Note: the PDK is modified. The flow below ran on IHP SG13G2 with a modified .lib file, in which the cells' delays, pin capacitances and power were randomly rescaled. The results are therefore not those of the original IHP SG13G2. The other PDK files (.lef, .gds, wire RC) are unchanged.

[config.mk]
export PLATFORM = ihp-sg13g2
export DESIGN_NAME = fwd_ctrl_flat
export DESIGN_NICKNAME = d
export VERILOG_FILES = /design/src/rtl/fwd_ctrl_if.sv /design/src/rtl/fwd_ctrl.sv /design/src/flat_wrapper.sv
export SDC_FILE = /design/constraint.sdc
export NUM_CORES = 1
export LEC_CHECK = 0
export BUFFER_PORTS_ARGS = -buffer_cell sg13g2_buf_4
export CAP_MARGIN = 20
export CORE_MARGIN = 30
export CORE_UTILIZATION = 55
export CTS_CLUSTER_DIAMETER = 50
export DETAILED_ROUTE_END_ITERATION = 8
export GPL_TIMING_DRIVEN = 0
export LIB_FILES = /design/modified/sg13g2_stdcell_typ_1p20V_25C.lib
export PLACE_DENSITY = 0.81
export SLEW_MARGIN = 20
export SYNTH_ARGS = -nofsm -noshare
export SYNTH_HDL_FRONTEND = slang
export SYNTH_SLANG_ARGS = --single-unit
export TNS_END_PERCENT = 20
[constraint.sdc]
create_clock -name clk -period 5.74 [get_ports clk]
set_clock_uncertainty 0.15 [all_clocks]
set_input_delay 1.148 -clock clk [delete_from_list [all_inputs] [get_ports clk]]
set_output_delay 1.148 -clock clk [all_outputs]
set_load 0.01 [all_outputs]
[src/rtl/fwd_ctrl_if.sv]
// Forwarding-controller bus: ID-stage instruction fields in, hazard/select/counters out.
// master = pipeline side driving ID fields, slave = fwd_ctrl.
interface fwd_ctrl_if #(
    parameter int REG_ADDR_W = 4,
    parameter int CNT_W      = 16
);
    logic                  id_valid;
    logic [REG_ADDR_W-1:0] id_rs_a;
    logic [REG_ADDR_W-1:0] id_rs_b;
    logic [REG_ADDR_W-1:0] id_rd;
    logic                  id_wr_en;
    logic                  id_is_load;
    logic                  flush;
    logic                  stall;
    logic [1:0]            ex_sel_a;
    logic [1:0]            ex_sel_b;
    logic [CNT_W-1:0]      stall_count;
    logic [CNT_W-1:0]      fwd_count;

    modport master (
        output id_valid, id_rs_a, id_rs_b, id_rd, id_wr_en, id_is_load, flush,
        input  stall, ex_sel_a, ex_sel_b, stall_count, fwd_count
    );

    modport slave (
        input  id_valid, id_rs_a, id_rs_b, id_rd, id_wr_en, id_is_load, flush,
        output stall, ex_sel_a, ex_sel_b, stall_count, fwd_count
    );
endinterface

[src/rtl/fwd_ctrl.sv]
// Purpose: EX operand-forwarding selects, load-use stall detection, saturating perf counters.
// Latency: ex_sel_* registered, valid 1 cycle after ID accept; stall is combinational.
// Backpressure: stall holds ID for exactly one cycle on a load-use hazard; flush overrides it.
module fwd_ctrl #(
    parameter int REG_ADDR_W = 4,
    parameter int ZERO_REG   = 1,
    parameter int CNT_W      = 16
) (
    input logic      clk,
    input logic      rst,
    fwd_ctrl_if.slave bus
);
    localparam logic [1:0] SEL_RF  = 2'b00;
    localparam logic [1:0] SEL_MEM = 2'b10;  // EX/MEM ALU result
    localparam logic [1:0] SEL_WB  = 2'b01;  // MEM/WB writeback value

    typedef struct packed {
        logic                  valid;
        logic                  wr_en;
        logic                  is_load;
        logic [REG_ADDR_W-1:0] rd;
    } stage_t;

    stage_t ex_q, mem_q, wb_q;
    stage_t id_entry, ex_nxt;

    logic [1:0]       sel_a_q, sel_b_q;
    logic [1:0]       sel_a_nxt, sel_b_nxt;
    logic [CNT_W-1:0] stall_cnt_q, fwd_cnt_q;
    logic             stall_int;
    logic             bubble;
    logic [1:0]       n_fwd;
    logic [CNT_W:0]   fwd_sum;

    function automatic logic producer_match(input stage_t s, input logic [REG_ADDR_W-1:0] r);
        return s.valid && s.wr_en && (s.rd == r) && !((ZERO_REG != 0) && (r == '0));
    endfunction

    function automatic logic [1:0] pick_sel(input stage_t ex_s, input stage_t mem_s,
                                            input logic [REG_ADDR_W-1:0] r);
        if (producer_match(ex_s, r))
            return SEL_MEM;
        else if (producer_match(mem_s, r))
            return SEL_WB;
        else
            return SEL_RF;
    endfunction

    always_comb begin
        stall_int = bus.id_valid && !bus.flush && ex_q.is_load &&
                    (producer_match(ex_q, bus.id_rs_a) || producer_match(ex_q, bus.id_rs_b));
        bubble    = !bus.id_valid || stall_int || bus.flush;

        id_entry.valid   = 1'b1;
        id_entry.wr_en   = bus.id_wr_en;
        id_entry.is_load = bus.id_is_load;
        id_entry.rd      = bus.id_rd;
        ex_nxt           = bubble ? '0 : id_entry;

        sel_a_nxt = bubble ? SEL_RF : pick_sel(ex_q, mem_q, bus.id_rs_a);
        sel_b_nxt = bubble ? SEL_RF : pick_sel(ex_q, mem_q, bus.id_rs_b);

        n_fwd   = {1'b0, sel_a_nxt != SEL_RF} + {1'b0, sel_b_nxt != SEL_RF};
        fwd_sum = {1'b0, fwd_cnt_q} + {{(CNT_W-1){1'b0}}, n_fwd};
    end

    always_ff @(posedge clk) begin
        if (rst) begin
            ex_q        <= '0;
            mem_q       <= '0;
            wb_q        <= '0;
            sel_a_q     <= SEL_RF;
            sel_b_q     <= SEL_RF;
            stall_cnt_q <= '0;
            fwd_cnt_q   <= '0;
        end else begin
            wb_q    <= mem_q;
            mem_q   <= ex_q;
            ex_q    <= ex_nxt;
            sel_a_q <= sel_a_nxt;
            sel_b_q <= sel_b_nxt;
            if (stall_int && (stall_cnt_q != '1))
                stall_cnt_q <= stall_cnt_q + 1'b1;
            // Carry out of the widened sum means the counter would wrap: clamp instead.
            fwd_cnt_q <= fwd_sum[CNT_W] ? '1 : fwd_sum[CNT_W-1:0];
        end
    end

    assign bus.stall       = stall_int;
    assign bus.ex_sel_a    = sel_a_q;
    assign bus.ex_sel_b    = sel_b_q;
    assign bus.stall_count = stall_cnt_q;
    assign bus.fwd_count   = fwd_cnt_q;

endmodule
[src/flat_wrapper.sv]
// flat-port wrapper written by rule: the top's interface ports become plain ports
module fwd_ctrl_flat 
#(
    parameter int REG_ADDR_W = 4,
    parameter int ZERO_REG   = 1,
    parameter int CNT_W      = 16
)
  (clk, rst, bus_id_valid, bus_id_rs_a, bus_id_rs_b, bus_id_rd, bus_id_wr_en, bus_id_is_load, bus_flush, bus_stall, bus_ex_sel_a, bus_ex_sel_b, bus_stall_count, bus_fwd_count);
  fwd_ctrl_if #(.REG_ADDR_W(REG_ADDR_W), .CNT_W(CNT_W)) bus_i ();
  input logic clk;
  input logic rst;
  input wire logic [$bits(bus_i.id_valid)-1:0] bus_id_valid;
  input wire logic [$bits(bus_i.id_rs_a)-1:0] bus_id_rs_a;
  input wire logic [$bits(bus_i.id_rs_b)-1:0] bus_id_rs_b;
  input wire logic [$bits(bus_i.id_rd)-1:0] bus_id_rd;
  input wire logic [$bits(bus_i.id_wr_en)-1:0] bus_id_wr_en;
  input wire logic [$bits(bus_i.id_is_load)-1:0] bus_id_is_load;
  input wire logic [$bits(bus_i.flush)-1:0] bus_flush;
  output wire logic [$bits(bus_i.stall)-1:0] bus_stall;
  output wire logic [$bits(bus_i.ex_sel_a)-1:0] bus_ex_sel_a;
  output wire logic [$bits(bus_i.ex_sel_b)-1:0] bus_ex_sel_b;
  output wire logic [$bits(bus_i.stall_count)-1:0] bus_stall_count;
  output wire logic [$bits(bus_i.fwd_count)-1:0] bus_fwd_count;
  assign bus_i.id_valid = bus_id_valid;
  assign bus_i.id_rs_a = bus_id_rs_a;
  assign bus_i.id_rs_b = bus_id_rs_b;
  assign bus_i.id_rd = bus_id_rd;
  assign bus_i.id_wr_en = bus_id_wr_en;
  assign bus_i.id_is_load = bus_id_is_load;
  assign bus_i.flush = bus_flush;
  assign bus_stall = bus_i.stall;
  assign bus_ex_sel_a = bus_i.ex_sel_a;
  assign bus_ex_sel_b = bus_i.ex_sel_b;
  assign bus_stall_count = bus_i.stall_count;
  assign bus_fwd_count = bus_i.fwd_count;
  fwd_ctrl #(.REG_ADDR_W(REG_ADDR_W), .ZERO_REG(ZERO_REG), .CNT_W(CNT_W)) u_core (.clk(clk), .rst(rst), .bus(bus_i));
endmodule
[ihp-sg13g2_excerpts/config.mk]
# Some lines of ihp-sg13g2/config.mk
# The design's config.mk overrides what is set with ?=.
export DONT_USE_CELLS += \
sg13g2_lgcp_1 \
sg13g2_sighold \
sg13g2_slgcp_1 \
sg13g2_dfrbp_2
export MIN_ROUTING_LAYER    ?= Metal2
export MAX_ROUTING_LAYER    ?= Metal5
[ihp-sg13g2_excerpts/tech.lef]
# Some lines of ihp-sg13g2/lef/sg13g2_tech.lef
LAYER Metal2
  TYPE ROUTING ;
  DIRECTION VERTICAL ;
  PITCH 0.48 ;
  WIDTH 0.20 ;
END Metal2
LAYER Metal3
  TYPE ROUTING ;
  DIRECTION HORIZONTAL ;
  PITCH 0.42 ;
  WIDTH 0.20 ;
END Metal3
LAYER Metal4
  TYPE ROUTING ;
  DIRECTION VERTICAL ;
  PITCH 0.48 ;
  WIDTH 0.20 ;
END Metal4
LAYER Metal5
  TYPE ROUTING ;
  DIRECTION HORIZONTAL ;
  PITCH 0.42 ;
  WIDTH 0.20 ;
END Metal5
# Some lines of ihp-sg13g2/lef/sg13g2_stdcell.lef
SITE CoreSite
  CLASS CORE ;
  SIZE 0.48 BY 3.78 ;
END CoreSite
[ihp-sg13g2_excerpts/setRC.tcl]
# Some lines of ihp-sg13g2/setRC.tcl
# kohm/um and pF/um, for estimates until the routed wires are extracted.
set_layer_rc -layer Metal2 -resistance 2.53519E-03 -capacitance 1.69121E-04
set_layer_rc -layer Metal3 -resistance 1.54329E-03 -capacitance 1.82832E-04
set_layer_rc -layer Metal4 -resistance 6.31424E-04 -capacitance 1.66454E-04
set_layer_rc -layer Metal5 -resistance 6.84051E-04 -capacitance 8.57431E-05
set_wire_rc -signal -resistance 2.07259E-03 -capacitance 1.73072E-04
set_wire_rc -clock -resistance 2.48603E-03 -capacitance 1.44812E-04
[ihp-sg13g2_excerpts/modified/cells.lib]
/* Modified .lib (not the original IHP SG13G2 values) */
/* An excerpt, not the whole library; the values are the modified ones that the flow read. It holds,
   for a selection of cell families, the type with the most instances after synthesis. It also
   covers part of the worst setup path after layout. Some of that path's arcs have their delay
   table, with only the index points near the path's slews and loads. Where several tables fit an
   arc's edges, the slowest sets its delay; tables that set no delay on this path are left out. The
   other tables are samples, cut to their first index points. Everything else is left out. */
/* /design/modified/sg13g2_stdcell_typ_1p20V_25C.lib (modified) */
library (sg13g2_stdcell_typ_1p20V_25C) {
  delay_model : table_lookup;
  capacitive_load_unit (1,pf);
  leakage_power_unit : "1pW";
  time_unit : "1ns";
  voltage_unit : "1V";
  input_threshold_pct_fall : 50;
  input_threshold_pct_rise : 50;
  nom_voltage : 1.2;
  output_threshold_pct_fall : 50;
  output_threshold_pct_rise : 50;
  slew_lower_threshold_pct_fall : 20;
  slew_lower_threshold_pct_rise : 20;
  slew_upper_threshold_pct_fall : 80;
  slew_upper_threshold_pct_rise : 80;
  power_lut_template (POWER_7x7ds1) {
    variable_1 : input_transition_time;
    variable_2 : total_output_net_capacitance;
  }
  lu_table_template (TIMING_DELAY_7x7ds1) {
    variable_1 : input_net_transition;
    variable_2 : total_output_net_capacitance;
  }
  power_lut_template (passive_POWER_7x1ds1) {
    variable_1 : input_transition_time;
  }
  cell (sg13g2_a21oi_1) {
    area : 9.072;
    cell_leakage_power : 103.029;
    pin (Y) {
      direction : "output";
      function : "!((A1*A2)+B1)";
      max_capacitance : 0.3;
    }
    pin (A1) {
      direction : "input";
      capacitance : 0.0036167;
      rise_capacitance : 0.0035831;
      fall_capacitance : 0.0036503;
    }
    pin (A2) {
      direction : "input";
      capacitance : 0.00365939;
      rise_capacitance : 0.00371498;
      fall_capacitance : 0.00360379;
    }
    pin (B1) {
      direction : "input";
      capacitance : 0.00345395;
      rise_capacitance : 0.00353856;
      fall_capacitance : 0.00336935;
    }
  }
  cell (sg13g2_a22oi_1) {
    area : 10.8486;
    pin (Y) {
      direction : "output";
      function : "!((A1*A2)+(B1*B2))";
      max_capacitance : 0.3;
      timing () {
        related_pin : "A1";
        timing_sense : negative_unate;
        timing_type : combinational;
        when : "(A2 * B1)";
        cell_fall (TIMING_DELAY_7x7ds1) {
          index_1 ("0.0966, 0.174, 0.3294");
          index_2 ("0.001, 0.0234");
          values ( \
            "0.060869, 0.145367", \
            "0.0771734, 0.175295", \
            "0.100131, 0.223054" \
          );
        }
      }
    }
    pin (A1) {
      direction : "input";
      capacitance : 0.00372433;
      rise_capacitance : 0.00369668;
      fall_capacitance : 0.00375198;
    }
    pin (A2) {
      direction : "input";
      capacitance : 0.00371483;
      rise_capacitance : 0.00377647;
      fall_capacitance : 0.0036532;
    }
    pin (B1) {
      direction : "input";
      capacitance : 0.00364544;
      rise_capacitance : 0.00381006;
      fall_capacitance : 0.00348084;
    }
    pin (B2) {
      direction : "input";
      capacitance : 0.00361847;
      rise_capacitance : 0.00369455;
      fall_capacitance : 0.0035424;
    }
  }
  cell (sg13g2_and2_1) {
    area : 9.072;
    cell_leakage_power : 108.712;
    pin (X) {
      direction : "output";
      function : "(A*B)";
      max_capacitance : 0.3;
      timing () {
        related_pin : "A";
        timing_sense : positive_unate;
        timing_type : combinational;
        cell_rise (TIMING_DELAY_7x7ds1) {
          index_1 ("0.0186, 0.0966");
          index_2 ("0.001, 0.0234");
          values ( \
            "0.0643086, 0.13103", \
            "0.0955326, 0.163198" \
          );
        }
      }
    }
    pin (A) {
      direction : "input";
      capacitance : 0.00312735;
      rise_capacitance : 0.00312958;
      fall_capacitance : 0.00312511;
    }
    pin (B) {
      direction : "input";
      capacitance : 0.00311943;
      rise_capacitance : 0.00318508;
      fall_capacitance : 0.00305377;
    }
  }
  cell (sg13g2_buf_1) {
    area : 7.2576;
    cell_leakage_power : 66.1902;
    pin (X) {
      direction : "output";
      function : "A";
      max_capacitance : 0.3;
    }
    pin (A) {
      direction : "input";
      capacitance : 0.0026708;
      rise_capacitance : 0.00270542;
      fall_capacitance : 0.00263618;
    }
  }
  cell (sg13g2_buf_4) {
    area : 14.5152;
    pin (X) {
      direction : "output";
      function : "A";
      max_capacitance : 1.2;
      timing () {
        related_pin : "A";
        timing_sense : positive_unate;
        timing_type : combinational;
        cell_rise (TIMING_DELAY_7x7ds1) {
          index_1 ("0.0966, 0.174");
          index_2 ("0.001, 0.0936");
          values ( \
            "0.111436, 0.18746", \
            "0.140648, 0.219121" \
          );
        }
        cell_fall (TIMING_DELAY_7x7ds1) {
          index_1 ("0.0186, 0.0966");
          index_2 ("0.001, 0.0936, 0.156");
          values ( \
            "0.0618202, 0.12538, 0.160438", \
            "0.0988466, 0.163404, 0.198619" \
          );
        }
      }
    }
    pin (A) {
      direction : "input";
      capacitance : 0.00436854;
      rise_capacitance : 0.00455386;
      fall_capacitance : 0.00418323;
    }
  }
  cell (sg13g2_dfrbpq_1) {
    area : 48.9888;
    cell_leakage_power : 387.992;
    pin (Q) {
      direction : "output";
      function : "IQ";
      max_capacitance : 0.3;
      timing () {
        related_pin : "CLK";
        timing_sense : non_unate;
        timing_type : rising_edge;
        cell_rise (TIMING_DELAY_7x7ds1) {
          index_1 ("0.0186, 0.0966");
          index_2 ("0.001, 0.0234");
          values ( \
            "0.15006, 0.212694", \
            "0.186128, 0.249314" \
          );
        }
      }
    }
    pin (CLK) {
      direction : "input";
      capacitance : 0.00288047;
      rise_capacitance : 0.00308812;
      fall_capacitance : 0.0026382;
      internal_power () {
        rise_power (passive_POWER_7x1ds1) {
          index_1 ("0.0186, 0.0966, 0.174");
          values ( \
            "0.00762229, 0.00735574, 0.00737396" \
          );
        }
      }
    }
    pin (D) {
      direction : "input";
      capacitance : 0.0014764;
      rise_capacitance : 0.00146591;
      fall_capacitance : 0.00148691;
    }
    pin (RESET_B) {
      direction : "input";
      capacitance : 0.00529013;
      rise_capacitance : 0.00530045;
      fall_capacitance : 0.00528152;
    }
    ff (IQ,IQN) {
      clear : "RESET_B'";
      clocked_on : "CLK";
      next_state : "D";
    }
  }
  cell (sg13g2_inv_1) {
    area : 5.4432;
    cell_leakage_power : 35.2818;
    pin (Y) {
      direction : "output";
      function : "!(A)";
      max_capacitance : 0.3;
      timing () {
        related_pin : "A";
        timing_sense : negative_unate;
        timing_type : combinational;
        cell_rise (TIMING_DELAY_7x7ds1) {
          index_1 ("0.0186, 0.0966, 0.174");
          index_2 ("0.001, 0.0234, 0.039");
          values ( \
            "0.0183026, 0.0755582, 0.114042", \
            "0.0354517, 0.113367, 0.153384", \
            "0.0440188, 0.143317, 0.188001" \
          );
        }
      }
    }
    pin (A) {
      direction : "input";
      capacitance : 0.00352696;
      rise_capacitance : 0.00359062;
      fall_capacitance : 0.00346332;
    }
  }
  cell (sg13g2_nand3_1) {
    area : 9.072;
    cell_leakage_power : 60.1575;
    pin (Y) {
      direction : "output";
      function : "!(A*B*C)";
      max_capacitance : 0.3;
      timing () {
        related_pin : "A";
        timing_sense : negative_unate;
        timing_type : combinational;
        cell_rise (TIMING_DELAY_7x7ds1) {
          index_1 ("0.0186, 0.0966");
          index_2 ("0.001, 0.0234, 0.039");
          values ( \
            "0.0327918, 0.114416, 0.169761", \
            "0.0630966, 0.169431, 0.226556" \
          );
        }
      }
    }
    pin (A) {
      direction : "input";
      capacitance : 0.00397408;
      rise_capacitance : 0.00402372;
      fall_capacitance : 0.00392444;
    }
    pin (B) {
      direction : "input";
      capacitance : 0.0041531;
      rise_capacitance : 0.00429858;
      fall_capacitance : 0.00400762;
    }
    pin (C) {
      direction : "input";
      capacitance : 0.00411125;
      rise_capacitance : 0.00427835;
      fall_capacitance : 0.00394416;
    }
  }
  cell (sg13g2_nor2_1) {
    area : 7.2576;
    cell_leakage_power : 68.8265;
    pin (Y) {
      direction : "output";
      function : "!(A+B)";
      max_capacitance : 0.3;
      timing () {
        related_pin : "B";
        timing_sense : negative_unate;
        timing_type : combinational;
        cell_rise (TIMING_DELAY_7x7ds1) {
          index_1 ("0.0966, 0.174, 0.3294");
          index_2 ("0.001, 0.0234");
          values ( \
            "0.0559856, 0.19506", \
            "0.0678472, 0.226991", \
            "0.0840351, 0.283071" \
          );
        }
      }
      internal_power () {
        related_pin : "B";
        rise_power (POWER_7x7ds1) {
          index_1 ("0.0186, 0.0966, 0.174");
          index_2 ("0.001, 0.0234");
          values ( \
            "0.00124528, 0.00147819", \
            "0.00119877, 0.00133699", \
            "0.00128468, 0.00132466" \
          );
        }
      }
    }
    pin (A) {
      direction : "input";
      capacitance : 0.00304068;
      rise_capacitance : 0.00301218;
      fall_capacitance : 0.00306918;
    }
    pin (B) {
      direction : "input";
      capacitance : 0.00291906;
      rise_capacitance : 0.00299277;
      fall_capacitance : 0.00284534;
    }
  }
  cell (sg13g2_nor4_2) {
    area : 21.7728;
    pin (Y) {
      direction : "output";
      function : "!(A+B+C+D)";
      max_capacitance : 0.6;
      timing () {
        related_pin : "A";
        timing_sense : negative_unate;
        timing_type : combinational;
        cell_rise (TIMING_DELAY_7x7ds1) {
          index_1 ("0.0186, 0.0966");
          index_2 ("0.001, 0.0468");
          values ( \
            "0.106756, 0.370669", \
            "0.131194, 0.395635" \
          );
        }
      }
    }
    pin (A) {
      direction : "input";
      capacitance : 0.00575888;
      rise_capacitance : 0.00569235;
      fall_capacitance : 0.0058254;
    }
    pin (B) {
      direction : "input";
      capacitance : 0.00571716;
      rise_capacitance : 0.00569981;
      fall_capacitance : 0.0057345;
    }
    pin (C) {
      direction : "input";
      capacitance : 0.00567206;
      rise_capacitance : 0.00570015;
      fall_capacitance : 0.00564397;
    }
    pin (D) {
      direction : "input";
      capacitance : 0.00553397;
      rise_capacitance : 0.00571868;
      fall_capacitance : 0.00534926;
    }
  }
  cell (sg13g2_o21ai_1) {
    area : 9.072;
    cell_leakage_power : 84.8488;
    pin (Y) {
      direction : "output";
      function : "!((A1+A2)*B1)";
      max_capacitance : 0.3;
      timing () {
        related_pin : "A1";
        timing_sense : negative_unate;
        timing_type : combinational;
        cell_rise (TIMING_DELAY_7x7ds1) {
          index_1 ("0.0186, 0.0966, 0.174");
          index_2 ("0.001, 0.0234");
          values ( \
            "0.0541416, 0.181138", \
            "0.0772321, 0.207386", \
            "0.092246, 0.22985" \
          );
        }
      }
    }
    pin (A1) {
      direction : "input";
      capacitance : 0.00438302;
      rise_capacitance : 0.00450343;
      fall_capacitance : 0.0042626;
    }
    pin (A2) {
      direction : "input";
      capacitance : 0.00434278;
      rise_capacitance : 0.0045858;
      fall_capacitance : 0.00409976;
    }
    pin (B1) {
      direction : "input";
      capacitance : 0.00417252;
      rise_capacitance : 0.00428951;
      fall_capacitance : 0.00405553;
    }
  }
  cell (sg13g2_or2_1) {
    area : 9.072;
    cell_leakage_power : 71.2349;
    pin (X) {
      direction : "output";
      function : "(A+B)";
      max_capacitance : 0.3;
      timing () {
        related_pin : "A";
        timing_sense : positive_unate;
        timing_type : combinational;
        cell_rise (TIMING_DELAY_7x7ds1) {
          index_1 ("0.0186, 0.0966, 0.174");
          index_2 ("0.001, 0.0234");
          values ( \
            "0.0479117, 0.10399", \
            "0.0795008, 0.136024", \
            "0.0998725, 0.157134" \
          );
        }
      }
    }
    pin (A) {
      direction : "input";
      capacitance : 0.0029625;
      rise_capacitance : 0.00295116;
      fall_capacitance : 0.00297383;
    }
    pin (B) {
      direction : "input";
      capacitance : 0.00275654;
      rise_capacitance : 0.00281875;
      fall_capacitance : 0.00269432;
    }
  }
  cell (sg13g2_tiehi) {
    area : 7.2576;
    cell_leakage_power : 54.5821;
    pin (L_HI) {
      direction : "output";
      function : "1";
    }
  }
  cell (sg13g2_xor2_1) {
    area : 14.5152;
    cell_leakage_power : 118.283;
    pin (X) {
      direction : "output";
      function : "(A^B)";
      max_capacitance : 0.3;
      timing () {
        related_pin : "B";
        timing_sense : positive_unate;
        timing_type : combinational;
        when : "!A";
        cell_fall (TIMING_DELAY_7x7ds1) {
          index_1 ("0.0186, 0.0966");
          index_2 ("0.001, 0.0234");
          values ( \
            "0.0858224, 0.150389", \
            "0.118909, 0.185006" \
          );
        }
      }
      internal_power () {
        related_pin : "B";
        rise_power (POWER_7x7ds1) {
          index_1 ("0.0186, 0.0966, 0.174");
          index_2 ("0.001, 0.0234, 0.039");
          values ( \
            "0.0052693, 0.00495882, 0.0047983", \
            "0.00475255, 0.00471138, 0.00460767", \
            "0.00463713, 0.00465284, 0.00457672" \
          );
        }
      }
    }
    pin (A) {
      direction : "input";
      capacitance : 0.00586018;
      rise_capacitance : 0.00592992;
      fall_capacitance : 0.00579042;
    }
    pin (B) {
      direction : "input";
      capacitance : 0.00523832;
      rise_capacitance : 0.00532111;
      fall_capacitance : 0.00515554;
    }
  }
}
Results with the modified .lib:
# ---- Cells and area after synthesis, for the excerpt's cell types
# cell n total_area_um2
set synth_cell_usage {}
lappend synth_cell_usage {dfrbpq_1 49 2400.5}
lappend synth_cell_usage {xor2_1 26 377.4}
lappend synth_cell_usage {nor2_1 24 174.2}
lappend synth_cell_usage {and2_1 15 136.1}
lappend synth_cell_usage {o21ai_1 15 136.1}
lappend synth_cell_usage {nand3_1 14 127.0}
lappend synth_cell_usage {a21oi_1 11 99.8}
lappend synth_cell_usage {buf_1 8 58.1}
lappend synth_cell_usage {inv_1 7 38.1}
lappend synth_cell_usage {nor4_2 3 65.3}
lappend synth_cell_usage {buf_4 3 43.5}
lappend synth_cell_usage {a22oi_1 3 32.5}
lappend synth_cell_usage {or2_1 2 18.1}
lappend synth_cell_usage {tiehi 1 7.3}
lappend synth_cell_usage {{types not in the excerpt (15)} 78 889.1}
lappend synth_cell_usage {total 259 4603.0}

# ---- Slew, load and delay along the final worst setup path
# With extracted wires. A load is pins plus wire; the timer also models wire resistance, so a delay can differ from the table's value at that load.
dict set report layout_launch {
  path_type {in2out}
  input_arrival_ns 1.1480
}
# cell arc edge_in_out wire_delay_in_ns input_transition_ns load_pF arc_delay_ns
set layout_arcs {}
lappend layout_arcs {buf_4 {A to X} {fall to fall} 0.0001 0.0002 0.0245 0.0690}
lappend layout_arcs {xor2_1 {B to X} {fall to fall} 0.0002 0.0315 0.0066 0.1076}
lappend layout_arcs {nor4_2 {A to Y} {fall to rise} 0.0001 0.0650 0.0215 0.2396}
lappend layout_arcs {a22oi_1 {A1 to Y} {rise to fall} 0.0004 0.2241 0.0162 0.1566}
lappend layout_arcs {nor2_1 {B to Y} {fall to rise} 0.0002 0.1202 0.0103 0.1200}
lappend layout_arcs {buf_4 {A to X} {rise to rise} 0.0001 0.1095 0.0143 0.1272}
dict set report layout_capture {
  t_arrival_ns 1.9693
  required_ns 4.4420
  setup_slack_ns 2.4727
}

Results with the modified .lib:
==> out/results.tsv <==
stage	metric	value	unit
route	post_drt_wl_per_cell	23.4	µm
yosys	avgSynthCellArea	17.8	µm²
timing	period_needed	3.27	ns
place	gp_congestion	0.527	
clock_tree	postCtsSetupRepairBufs	0	
timing	worst-slew-pin-transition	0.431	ns
worst_setup_path	reg2reg_depth	11	
clock_tree	cts_tree	done	
layout	regArea	2400	µm²
global_route	grt.overflow.total	0	
route	route.metal3.wl	3.77	mm
timing	rsz0062_at_grt	no	
power_and_ir_drop	leakage	148	nW
timing	max-slew-margin-rel	0.828	
run_status	run_status	complete, no violations	
layout	finalInstanceArea	6010	µm²
flow_run	max_cap_violations	0	
worst_setup_path	arrival	1.97	ns
worst_setup_path	cp_top_family	simple AND/OR/NAND/NOR gates	
route	dr_wl_metal4	301	µm
route	vias_per_cell	5.30	
hold_path	hp-class	flop to flop	
worst_setup_path	critPathKind	input port to output port	
worst_setup_path	crit_chain	buf_4, xor2_1, nor4_2, a22oi_1, nor2_1, buf_4	
timing	drv_fanout	0	
floorplan	initial_core_util	0.556	
floorplan	die_area	22900	µm²
clock_tree	cts-root-buf	buf_4	
worst_setup_path	startpoint_type	input port	
yosys	yosysSeqAreaShare	0.521	
floorplan	coreArea	8270	µm²
place	dp_hpwl	7.25	mm
route	drt-pass1-iter-count	4	
clock_tree	cts_inserted_buffers	9	
power_and_ir_drop	peakVddDrop	1.35	mV
layout	area_growth	30.5	%
layout	drive_gt1_frac	0.204	
floorplan	die_h	151	µm
route	drt_iter0_drc	120	
clock_tree	cts_buffer_depth	2	
yosys	syn_inst	259	
floorplan	ios	55	
clock_tree	clock_latency	0.24	ns
clock_tree	cts_sinks	49	
timing	final_hold_viol_count	0	
layout	layout.cells.non_filler	388	
yosys	synth_ff_type	dfrbpq_1	
layout	multi_input_area	2060	µm²
clock_tree	ctsResizeCount	0	
yosys	ys_ff_latch	49	
global_route	grt_pass1_wl	14.3	mm
worst_setup_path	cp_num_buf_inv	2	
timing	period_share	0.569	
global_route	track_usage	0.0550	
yosys	yosysUniqueCellTypes	29	
worst_setup_path	critPathSlowestCell	nor4_2	
timing	fmax	306	MHz
worst_setup_path	crit_path_end_kind	output port	
route	drc_errors	0	
worst_setup_path	worstPathMaxFanout	4	
hold_path	min_delay_path_depth	1	
clock_tree	clk_pin_slew	0.05	ns
layout	diodes	0	
worst_setup_path	critical-path-max-stage-delay	0.24	ns
worst_setup_path	critical_path_required	4.44	ns
timing	setup_tns	0	ns
yosys	syn_area	4600	µm²
floorplan	nWellTaps	0	
route	num_vias	2058	
yosys	ys_warn_count	1	
place	postPlaceCellArea	5820	µm²
worst_setup_path	cp_common_cell	buf_4	
clock_tree	cts_hold_buf	0	
clock_tree	htree_levels	3	
timing	drv_slew	0	
place	dp_cells	372	
global_route	antenna_found_initial	0	
route	ant_nets	0	
power_and_ir_drop	powerDensity	78.0	nW/µm²
route	wl	9.07	mm
route	highest_layer	Metal4	
place	numPortBuffers	54	
floorplan	row_count	24	
timing	setup_viol	0	
power_and_ir_drop	total_power	0.469	mW
worst_setup_path	path_depth	6	
global_route	grt_max_degree	9	
global_route	first_global_vias	2093	
layout	fillers	386	
floorplan	die_w	151	µm
layout	final_nets	401	
route	drt-metal2-wl	5.00	mm
[report_power, final]
part           internal, mW  switching (mW)  total, mW
Sequential            0.319         0.00107      0.320
Combinational       0.00674          0.0152     0.0220
Clock                0.0445          0.0824      0.127
[synth_stat cells, drive strengths merged (2+ instances only)]
cell type,number,area share
dfrbpq,49,0.52
xor2,26,0.082
nor2,24,0.038
xnor2,17,0.054
and2,15,0.030
o21ai,15,0.030
nand3,14,0.028
a21oi,12,0.025
nand2,12,0.020
buf,11,0.022
nor3,10,0.021
nor2b,9,0.018
nand4,8,0.019
nor4,8,0.026
and4,7,0.022
inv,7,0.0083
and3,4,0.011
a22oi,3,0.0071
a221oi,2,0.0063
or2,2,0.0039
[registers in the layout (all words and copies together), names as in the netlist]
name and count:
u_core.bus.stall_count 16, u_core.bus.fwd_count 16, u_core.bus.ex_sel_a 2, u_core.bus.ex_sel_b 2, u_core.ex_q 7, u_core.mem_q 6
[path summary, 6_finish.rpt]
check / slack, ns / from / end
setup / recovery: 2.47 / bus_id_rs_b[3] / bus_stall
hold / removal: 0.14 / u_core.ex_q[6] / u_core.mem_q[6]
setup reg to reg: 3.40 / u_core.ex_q[2] / u_core.bus.fwd_count[9]
hold reg to reg: 0.14 / u_core.ex_q[6] / u_core.mem_q[6]
[per-stage QoR]
stage / hold slack [ns] / util / setup slack, ns
3_5_place_dp: 0.124 / 0.703 / 2.47
4_1_cts: 0.137 / 0.726 / 2.47
6_report: 0.137 / 0.726 / 2.47
2_1_floorplan: 0.113 / - / 2.75
5_1_grt: 0.159 / 0.726 / 2.40
3_3_place_gp: 0.118 / 0.693 / 2.50
[layout make-up]
type | instances | share of cell area
buffer | 11 | 0.0169
clock buffer | 16 | 0.0323
inverter | 7 | 0.00634
multi-input combinational | 191 | 0.342
sequential | 49 | 0.399
tie | 49 | 0.0592
timing repair buffer | 65 | 0.144
[cells by family after synthesis]
group           count (synthesis)  synth area share
compound gates                 33            0.0705
flops                          49             0.521
simple gates                  115             0.240
buf+inv                        18            0.0304
xor+xnor                       43             0.136
other cells                     1           0.00158
[placed cells by master (no fill, tap or decap)]
cell type   n
dfrbpq_1   49
a21oi_1    11
nand4_1     8
nand3_1    14
or3_1       1
a22oi_1     3
tiehi      49
and3_1      4
nor3_1      9
or2_1       2
nor4_2      3
nand2_1    11
xnor2_1    17
buf_1      19
nor2b_1     9
xor2_1     26
nor4_1      5
nor3_2      1
buf_4      66
nor2_1     24
inv_1       7
and2_1     15
and4_1      7
nand2_2     1
a21oi_2     1
a221oi_1    2
a21o_1      1
o21ai_1    15
nand2b_1    1
buf_2       7
[per-layer routing]
layer / vias up / global-route usage
Metal5: - / 0
Metal4: 0 / 0
Metal3: 48 / 0.0811
Metal2: 875 / 0.146
Metal1: 1135 / -
Power figures use the tool's default switching activity.
